`src/rtl/lru_pkg.sv`:
```
// Shared types and constants for the 4-line true-LRU replacement tracker.
// Ages: 0 is most recently used, LINES-1 is least recently used.
package lru_pkg;
  localparam int LINES = 4;
  localparam int IDX_W = 2;
  localparam int CNT_W = 16;

  typedef logic [IDX_W-1:0] idx_t;
  typedef logic [IDX_W-1:0] age_t;
  typedef logic [CNT_W-1:0] cnt_t;

  // Reset ordering leaves line 0 as LRU and line LINES-1 as MRU.
  function automatic age_t reset_age(input int i);
    return age_t'(LINES - 1 - i);
  endfunction
endpackage

```
`src/rtl/lru_tracker_if.sv`:
```
// Access/perf bundle between the cache line-select logic (master) and the LRU tracker (slave).
interface lru_tracker_if;
  import lru_pkg::*;

  logic access_valid;
  idx_t access_line;
  logic access_hit;
  logic flush;
  idx_t lru_line;
  logic all_valid;
  cnt_t hit_count;
  cnt_t miss_count;

  modport master (
    output access_valid, access_line, access_hit, flush,
    input  lru_line, all_valid, hit_count, miss_count
  );

  modport slave (
    input  access_valid, access_line, access_hit, flush,
    output lru_line, all_valid, hit_count, miss_count
  );
endinterface

```
`src/rtl/lru_victim_sel.sv`:
```
// Victim choice from registered line state: lowest-index invalid line first,
// otherwise the line holding the oldest age.
module lru_victim_sel
  import lru_pkg::*;
(
  input  logic [LINES-1:0] valid_i,
  input  age_t             age_i [LINES],
  output idx_t             lru_line_o,
  output logic             all_valid_o
);

  logic [LINES-1:0] is_oldest;
  logic             full;

  genvar gi;
  generate
    for (gi = 0; gi < LINES; gi++) begin : g_oldest
      assign is_oldest[gi] = (age_i[gi] == age_t'(LINES - 1));
    end
  endgenerate

  assign full        = &valid_i;
  assign all_valid_o = full;

  // Descending scans so the lowest matching index wins.
  always_comb begin
    lru_line_o = '0;
    if (full) begin
      for (int i = LINES - 1; i >= 0; i--) begin
        if (is_oldest[i]) lru_line_o = idx_t'(i);
      end
    end else begin
      for (int i = LINES - 1; i >= 0; i--) begin
        if (!valid_i[i]) lru_line_o = idx_t'(i);
      end
    end
  end

endmodule

```
`src/rtl/lru_tracker.sv`:
```
// Replacement-state keeper for the 4-line fully-associative cache: valid bits,
// true-LRU ages, victim output and saturating hit/miss counters.
module lru_tracker
  import lru_pkg::*;
(
  input  logic         clk,
  input  logic         rst,
  lru_tracker_if.slave bus
);

  logic [LINES-1:0] valid_q, valid_d;
  age_t             age_q [LINES];
  age_t             age_d [LINES];
  cnt_t             hit_q, hit_d;
  cnt_t             miss_q, miss_d;
  age_t             acc_age;
  logic             do_access;

  // Flush takes priority: a colliding access is dropped entirely.
  assign do_access = bus.access_valid && !bus.flush;
  assign acc_age   = age_q[bus.access_line];

  genvar gi;
  generate
    for (gi = 0; gi < LINES; gi++) begin : g_line
      logic hit_this;
      logic younger;
      assign hit_this = (bus.access_line == idx_t'(gi));
      assign younger  = (age_q[gi] < acc_age);

      assign age_d[gi] = bus.flush               ? reset_age(gi) :
                         !do_access              ? age_q[gi] :
                         hit_this                ? age_t'(0) :
                         younger                 ? age_t'(age_q[gi] + 1'b1) :
                                                   age_q[gi];

      assign valid_d[gi] = bus.flush ? 1'b0 :
                           (do_access && hit_this) ? 1'b1 : valid_q[gi];
    end
  endgenerate

  always_comb begin
    hit_d  = hit_q;
    miss_d = miss_q;
    if (do_access) begin
      if (bus.access_hit) begin
        if (hit_q != '1) hit_d = hit_q + 1'b1;
      end else begin
        if (miss_q != '1) miss_d = miss_q + 1'b1;
      end
    end
  end

  always_ff @(posedge clk) begin
    if (rst) begin
      valid_q <= '0;
      hit_q   <= '0;
      miss_q  <= '0;
      for (int i = 0; i < LINES; i++) age_q[i] <= reset_age(i);
    end else begin
      valid_q <= valid_d;
      hit_q   <= hit_d;
      miss_q  <= miss_d;
      for (int i = 0; i < LINES; i++) age_q[i] <= age_d[i];
    end
  end

  lru_victim_sel u_victim_sel (
    .valid_i     (valid_q),
    .age_i       (age_q),
    .lru_line_o  (bus.lru_line),
    .all_valid_o (bus.all_valid)
  );

  assign bus.hit_count  = hit_q;
  assign bus.miss_count = miss_q;

endmodule
```
`src/flat_wrapper.sv`:
```
// flat-port wrapper written by rule: the top's interface ports become plain ports
module lru_tracker_flat import lru_pkg::*;
  (clk, rst, bus_access_valid, bus_access_line, bus_access_hit, bus_flush, bus_lru_line, bus_all_valid, bus_hit_count, bus_miss_count);
  lru_tracker_if bus_i ();
  input  logic clk;
  input  logic rst;
  input wire logic [$bits(bus_i.access_valid)-1:0] bus_access_valid;
  input wire logic [$bits(bus_i.access_line)-1:0] bus_access_line;
  input wire logic [$bits(bus_i.access_hit)-1:0] bus_access_hit;
  input wire logic [$bits(bus_i.flush)-1:0] bus_flush;
  output wire logic [$bits(bus_i.lru_line)-1:0] bus_lru_line;
  output wire logic [$bits(bus_i.all_valid)-1:0] bus_all_valid;
  output wire logic [$bits(bus_i.hit_count)-1:0] bus_hit_count;
  output wire logic [$bits(bus_i.miss_count)-1:0] bus_miss_count;
  assign bus_i.access_valid = bus_access_valid;
  assign bus_i.access_line = bus_access_line;
  assign bus_i.access_hit = bus_access_hit;
  assign bus_i.flush = bus_flush;
  assign bus_lru_line = bus_i.lru_line;
  assign bus_all_valid = bus_i.all_valid;
  assign bus_hit_count = bus_i.hit_count;
  assign bus_miss_count = bus_i.miss_count;
  lru_tracker u_core (.clk(clk), .rst(rst), .bus(bus_i));
endmodule
```
`config.mk`:
```
export PLATFORM = ihp-sg13g2
export DESIGN_NAME = lru_tracker_flat
export DESIGN_NICKNAME = d
export VERILOG_FILES = /design/src/rtl/lru_pkg.sv /design/src/rtl/lru_tracker_if.sv /design/src/rtl/lru_victim_sel.sv /design/src/rtl/lru_tracker.sv /design/src/flat_wrapper.sv
export SDC_FILE = /design/constraint.sdc
export NUM_CORES = 1
export LEC_CHECK = 0
export ABC_AREA = 1
export BUFFER_PORTS_ARGS = -buffer_cell sg13g2_buf_2
export CAP_MARGIN = 20
export CORE_MARGIN = 17
export CORE_UTILIZATION = 30
export CTS_CLUSTER_DIAMETER = 40
export DETAILED_ROUTE_END_ITERATION = 16
export GPL_TIMING_DRIVEN = 0
export SYNTH_ARGS = -nofsm -noshare
export SYNTH_HDL_FRONTEND = slang
export SYNTH_SLANG_ARGS = --single-unit
```
`constraint.sdc`:
```
create_clock -name clk -period 3.35 [get_ports clk]
set_clock_uncertainty 0.2 [all_clocks]
set_input_delay 0.67 -clock clk [delete_from_list [all_inputs] [get_ports clk]]
set_output_delay 0.67 -clock clk [all_outputs]
set_load 0.02 [all_outputs]
```
Word level (Yosys, flattened, before mapping)
Index checks and enable logic that the tools add are counted.
Word-level totals
  logic and storage cells: 71
  input port bits: 7
  output and inout bits: 35
  register bits: 44
Operators by class
  muxes and demuxes: 20
  add/subtract/negate cells: 6
  bitwise gates (word level): 2
  reduce and logical (&&, ||, !) cells: 19
  equality and inequality tests: 9
  $lt $le $gt $ge: 5
Operator list (count)
  $mux W2: 19
  $add A16 B1 Y16 const B: 2
  $ne A16 B16 Y1 const B: 2
  $eq A2 B2 Y1 const B: 6
  $add A2 B1 Y2 const B: 4
  $lt A2 B2 Y1: 4
  $reduce_and A2 Y1: 4
  $reduce_bool A2 Y1: 4
  $reduce_and A3 Y1: 2
  $logic_and A1 B1 Y1: 5
  $bmux W2 S2: 1
  $reduce_and A4 Y1: 1
  $ge A3 B3 Y1 const B: 1
  $not A2 Y3: 1
  $eq A2 B1 Y1 const B: 1
  $logic_not A2 Y1: 1
  $reduce_or A2 Y1: 1
  $logic_not A1 Y1: 1
  $not A1 Y1: 1

Logic depth before layout (Yosys ltp)
Gate-level depths: netlist of run 1.
  word-level depth: 7
  depth in mapped cells: 13
  depth with buffers taken out: 13

By module
From an unflattened synthesis of run 1, not the netlist that was laid out.
Unflattened totals
  cells, all modules: 353
  area total of the unflattened synthesis: 4828.1 um2
By module, submodules not included
  lru_tracker: instances 1, area an instance 4650.3 um2, cells each 330, seq. area each 2155.5 um2
  lru_victim_sel: instances 1, area an instance 177.8 um2, cells each 23, seq. area each 0.0 um2

Worst setup path before layout of run 1
OpenSTA, ideal clock, no wires.
  kind: register to register
  start point: register u_core.hit_q[1], in the netlist u_core.bus.hit_count[1]
  end point: register u_core.hit_q[9], in the netlist u_core.bus.hit_count[9]
  stages on the path, launching flop included: 13
  library setup time: 118 ps
  path slack: 1435 ps
  data required time: 3032 ps
  arrival time: 1597 ps
  path buffers: 1
  clock period less this slack: 1915 ps
  path through: dfrbpq_1 nand2_2 nor3_2 nand4_1 nor3_2 nand4_1 nor3_2 nand3_1 buf_4 nand2_2 inv_8 nor2_2 nor2_1
On the way
  word-level cells in the longest chain between the ends: 2
  elaborated cells on any way between the ends: 3
  classes of those cells: add/sub: 1; eq/ne: 1; reduce/logical: 1
RTL lines
  start, declared: RTL line lru_tracker.sv:14  | cnt_t hit_q, hit_d;
  start signal, assigned: RTL line lru_tracker.sv:62  | hit_q <= hit_d;
  branches (longest 2 deep; another with $add A16 B1 Y16)
Parallel ways; which one is timed is not known.
A chain may end at the register's enable or synchronous reset.

Worst setup path in the final report of run 1
  start point: register u_core.miss_q[1], in the netlist u_core.bus.miss_count[1]
  end point: register u_core.miss_q[1], in the netlist u_core.bus.miss_count[1]
On the way
  word-level cells in the longest chain between the ends: 2
  elaborated cells on any way between the ends: 3
  classes of those cells: add/sub: 1; eq/ne: 1; reduce/logical: 1
RTL lines
  start, declared: RTL line lru_tracker.sv:15  | cnt_t miss_q, miss_d;
  start signal, assigned: RTL line lru_tracker.sv:63  | miss_q <= miss_d;
  branches (longest 2 deep; another with $add A16 B1 Y16)
Parallel ways; which one is timed is not known.

==> qor.yml, run 1 <==
status: "finished, final reports clean"
timing.fmax_mhz: 418.0
setup_tns_ps: 0
antenna_found_initial: 0
syn_inst: 358
top_usage_layer: "Metal2"
nFillCells: 1066
hp-class: "register to register"
dieWidth_um: 162.5
syn_area_um2: 4950
diodes: 0
power_switching_mw: 0.1897
critPathArrivalTime_ps: 2320
drive_gt1_frac: 0.1828
avgSynthCellArea_um2: 13.83
grt_max_degree: 9
fp.dieArea_um2: 26390
areaGrowthSynthToFinish_pct: 18.37
grt_use_total: 0.04870
ctsLongestPathBuffers: 2
worstPathRequired_ps: 3280
clk_pin_slew_worst_paths_ps: 50
ys_warn_count: 1
critPathMaxFanout: 8
r2r_start: "u_core.bus.miss_count[1]"
rsz0062_at_grt: "no"
cts_tree: "built"
cts_setup_buffers: 0
yosysUniqueCellTypes: 24
yosysTopAreaCellShare: 0.4355
ys_seq_area_frac: 0.4355
maxCapViolations: 0
slew_violations: 0
layout_commonest_cell: "nand2_1"
power.share.clock: 0.218
pwr-share-seq: 0.699
io_buffers: 41
grtUsagemetal3: 0.07889
vias: 2425
grt_overflow: 0
cts_inserted_buffers: 9
period_share: 0.7142
crit_start: "u_core.bus.miss_count[1]"
dp_hpwl_mm: 7.163
cts.sinks: 44
critPathCaptureType: "register"
start_util: 0.3096
fp-row-count: 33
p_sw_frac: 0.1817
route.detailed.drc: 0
p_comb_frac: 0.083
viasPerCell: 5.215
nNetsFinal: 470
drt_wl_total_mm: 9.026
synthTopCellsByArea: "dfrbpq_1 44%, nand2_1 9.5%, nand3_1 7.3%, nor2_1 6.5%, xnor2_1 6.5%"
pin_count: 42
clock-root-buffer: "buf_4"
cts_resized: 0
grt_pass1_wl_mm: 14.57
synth_comb_area_leader: "simple AND/OR/NAND/NOR gates"
hold_start: "u_core.bus.hit_count[8]"
worst_pin_slew_ps: 310.4
use_metal4: 0
intPower_mw: 0.8536
ys_ff_latch: 44
grt.metal2_usage: 0.1204
taps: 0
gp_congestion: 0.4794
first_pass_iters: 4
power_leakage_nw: 648.2
final_cell_mix: "65 x nand2_1, 47 x inv_1, 44 x nor2_1, 44 x dfrbpq_1, 44 x tiehi"
grt_pass1_vias: 2403
detail_route.wl_per_cell_um: 19.41
irDropWorstVdd_mv: 1.725
synth_largest_area_cell: "dfrbpq_1"
max_slew_margin: 0.8762
core-area_um2: 15990
final_core_util: 0.3665
path_class: "register to register"
synth_xor_area_frac: 0.06452
hold_buffers: 0
first_iter_violations: 126
htree_levels: 3
pwr_density_cell_nw_per_um2: 178.2
ant_nets: 0
yosys.area_share.simple: 0.3208
fin_crit_ps: 2393
synth-compound-area-share: 0.08796
muxShareOfSynthArea: 0
hold_violations: 0
ys.flop_type: "dfrbpq_1"
drv_fanout: 0
finalSetupViolCount: 0
cp-start-kind: "register"
clk_latency_ps: 240
dieHeight_um: 162.5
## cells in the mapped netlist, types with 4 or more instances
cell type  count
nand2b_1       4
nand3_1       40
dfrbpq_1      44
nand4_1        5
nand2_2        4
buf_8          4
a21oi_1       30
o21ai_1       14
nor2_1        44
inv_1         43
xnor2_1       22
nor3_2         6
nand2_1       65
nor2_2        14
## stage by stage
| step | power, mW | hold slack (ps) | instance area, µm² | setup WS, ps | std cells |
|---|---|---|---|---|---|
| after floorplan | 0.7980 | 85.17 | 5262 | 1435 | 401 |
| after global placement | 0.8207 | 101.9 | 5634 | 1228 | 442 |
| after detailed placement | 0.8257 | 108.9 | 5706 | 977.8 | 452 |
| after CTS | 1.057 | 122.6 | 5859 | 947.8 | 465 |
| after global routing | 1.091 | 140.4 | 5859 | 653.7 | 465 |
| final | 1.044 | 116.6 | 5859 | 957.5 | 465 |
## flip-flops by register name, summed over array words and instances, names as in the netlist
| name | cells |
|---|---|
| u_core.bus.hit_count | 16 |
| u_core.age_q | 8 |
| u_core.valid_q | 4 |
| u_core.bus.miss_count | 16 |
## path summary, 6_finish.rpt
check             depth (start not counted)  slack [ps]                        to
setup / recovery                         13         960  u_core.bus.miss_count[1]
hold / removal                            2         120   u_core.bus.hit_count[8]
setup reg to reg                         13         960  u_core.bus.miss_count[1]
hold reg to reg                           2         120   u_core.bus.hit_count[8]
## layer usage
layer | vias up | share of wire | wire, µm
Metal1 | 1346 | - | -
Metal2 | 1047 | 0.54 | 4882
Metal3 | 32 | 0.44 | 3981
Metal4 | 0 | 0.018 | 162
Metal5 | - | 0 | 0
## cells by family after synthesis
logic type | count (synthesis)
xor+xnor | 22
compound gates | 47
flops | 44
buf+inv | 57
simple gates | 187
other cells | 1
## power by group through the flow
stage	registers [mW]	clock network (mW)	logic [mW]
2_1_floorplan	0.743	0	0.0548
3_3_place_gp	0.738	0	0.0823
3_5_place_dp	0.739	0	0.0864
4_1_cts	0.729	0.241	0.0867
5_1_grt	0.730	0.263	0.0978
6_report	0.730	0.228	0.0864
## area by class of cell
class	count	area [µm²]	share of cell area
Buffer	10	159.7	0.02725
Clock buffer	9	130.6	0.02230
Clock inverter	4	21.77	0.003716
Inverter	47	284.9	0.04862
Multi-Input combinational cell	256	2342	0.3998
Sequential cell	44	2156	0.3679
Tie cell	44	319.3	0.05451
Timing Repair Buffer	51	444.5	0.07587
## worst max-delay path: stages, from the launching register on
cell and delay, ps:
dfrbpq_1 230, nand2_2 100, nor3_2 140, nand4_1 240, nor3_2 220, nand4_1 280, nor3_2 180, nand3_1 110
buf_4 120, nand2_2 100, inv_8 40, buf_1 170, nor2_1 90, nor2_1 50
(Power assumes the default switching activity.)
==> inputs of run 2 (changes only) <==
==> constraint.sdc (replaced) <==
create_clock -name clk -period 2 [get_ports clk]
set_clock_uncertainty 0.2 [all_clocks]
set_input_delay 0.4 -clock clk [delete_from_list [all_inputs] [get_ports clk]]
set_output_delay 0.4 -clock clk [all_outputs]
set_load 0.02 [all_outputs]
==> run 2 against run 1 <==
Effect of this change:
- clock power rose by 68%
- total power is 68% higher
- wire length grew 6.1%
- critical endpoint is now u_core.bus.hit_count[6]
==> qor.yml, run 2 (synthesis gave the netlist of run 1 again) <==
gp_congestion: 0.4794
period_share: 0.9397
hold_buffers: 0
taps: 0
hp-class: "register to register"
wl_metal3_mm: 4.073
areaGrowthSynthToFinish_pct: 23.39
drive_gt1_frac: 0.1988
path_class: "register to register"
pre_cts_ws_ps: -372.2
timing.fmax_mhz: 532.1
cts.sinks: 44
fin_area_um2: 6107
dieHeight_um: 162.5
status: "finished, final reports clean"
p_comb_frac: 0.085
slew_violations: 0
start_util: 0.3096
worst_pin_slew_ps: 303.7
core-area_um2: 15990
power_leakage_nw: 636.2
detail_route.wl_per_cell_um: 19.42
fp-row-count: 33
wl_metal2_mm: 5.266
setup_ws_ps: 120.5
grt_pass1_wl_mm: 15.17
diodes: 0
dr_wl_metal4_um: 236
grt_use_total: 0.05063
vias: 2540
critPathCaptureType: "register"
viasPerCell: 5.152
endpoint: "u_core.bus.hit_count[6]"
layout_commonest_cell: "nand2_1"
crit_path_top_delay_cell: "dfrbpq_2"
crit_start: "u_core.bus.hit_count[1]"
grt_overflow: 0
hold_violations: 0
worstPathRequired_ps: 1920
fin_crit_ps: 1879
r2r.worst_path.cells: 13
antenna_found_initial: 0
pwr-share-seq: 0.696
htree_levels: 3
first_pass_iters: 4
r2r_start: "u_core.bus.hit_count[1]"
max_stage_delay_ps: 210
irDropWorstVdd_mv: 2.871
reg2reg_setup_slack_ps: 120
pin_count: 42
grt_max_degree: 9
clk_pin_slew_worst_paths_ps: 50
nNetsFinal: 498
first_iter_violations: 141
intPower_mw: 1.435
critPathArrivalTime_ps: 1800
place_area_um2: 5706
pwr_density_cell_nw_per_um2: 287.9
path_cells: "nand2_2, nor3_2, nand4_1, nor3_2, nand4_1, nor3_2, nand3_1, buf_4, nand2_2, inv_8, buf_4, nor2_2, nor2_1"
drv_fanout: 0
maxCapViolations: 0
cp-start-kind: "register"
cpMostUsedCell: "nor3_2"
io_buffers: 41
p_sw_frac: 0.1833
grt_pass1_vias: 2466
cts_tree: "built"
max_slew_margin: 0.8789
drt_wl_total_mm: 9.576
finalSetupViolCount: 0
dp_hpwl_mm: 7.163
ant_nets: 0
dieWidth_um: 162.5
power_switching_mw: 0.3222
fp.dieArea_um2: 26390
critPathMaxFanout: 8
cts_inserted_buffers: 9
clk_latency_ps: 240
power.share.clock: 0.219
final_cell_mix: "65 x nand2_1, 47 x inv_1, 44 x nor2_1, 44 x tiehi, 42 x buf_2"
clock-root-buffer: "buf_4"
ctsLongestPathBuffers: 2
reg2reg_to: "u_core.bus.hit_count[6]"
hold_slack_ps: 113.2
route.detailed.drc: 0
[run 2: cell count changes in the layout (fill, tap and decap cells not counted), sizes merged]
cell	change
buf	+28
[run 2: critical path: cells and delay by family, from the launching register on]
kind | cells | cell delay [ps]
DFF | 1 | 210
and+or+nand+nor | 10 | 1090
buffers and inverters | 3 | 250
[run 2: timing repair]
item | CTS | global route
endpoints found under the setup margin | 28 | 28
setup buffers | 15 | 13
resized for setup | 8 | 8
pin swaps | 10 | 11
[run 2: cell type report]
| cell class | count | area (µm²) |
|---|---|---|
| Fill cell | 1052 | 9879 |
| Buffer | 10 | 159.7 |
| Clock buffer | 9 | 130.6 |
| Timing Repair Buffer | 79 | 678.6 |
| Multi-Input combinational cell | 256 | 2342 |
| Clock inverter | 4 | 21.77 |
| Inverter | 47 | 284.9 |
| Tie cell | 44 | 319.3 |
| Sequential cell | 44 | 2170 |
[run 2: stage by stage]
stage               total power, mW  TNS (ps)  std cells    util
floorplan                     1.337         0        401       -
finish                        1.758         0        493  0.3820
global placement              1.375     -2307        442  0.3524
detailed placement            1.383     -8546        452  0.3569
global route                  1.835    -222.4        493  0.3820
CTS                           1.772         0        480  0.3745
[run 2: how the worst min path moves through the flow]
stage,cells past startpoint,start,end
floorplan,2,u_core.valid_q[2],u_core.valid_q[2]
global placement,2,u_core.valid_q[3],u_core.valid_q[3]
detailed placement,2,u_core.valid_q[3],u_core.valid_q[3]
CTS,2,u_core.valid_q[3],u_core.valid_q[3]
global route,2,u_core.bus.hit_count[3],u_core.bus.hit_count[3]
finish,2,u_core.bus.miss_count[3],u_core.bus.miss_count[3]
[run 2: layer usage]
metal,share of wire,track usage,up-vias
Metal5,0,0,-
Metal4,0.025,0,0
Metal3,0.43,0.07956,51
Metal2,0.55,0.1284,1087
Metal1,-,-,1402
[run 2: power by group through the flow]
| stage | clock network [mW] | logic, mW | registers (mW) |
|---|---|---|---|
| after floorplan | 0 | 0.0917 | 1.24 |
| after global placement | 0 | 0.138 | 1.24 |
| after detailed placement | 0 | 0.145 | 1.24 |
| after CTS | 0.404 | 0.147 | 1.22 |
| after global routing | 0.441 | 0.170 | 1.22 |
| final | 0.384 | 0.150 | 1.22 |
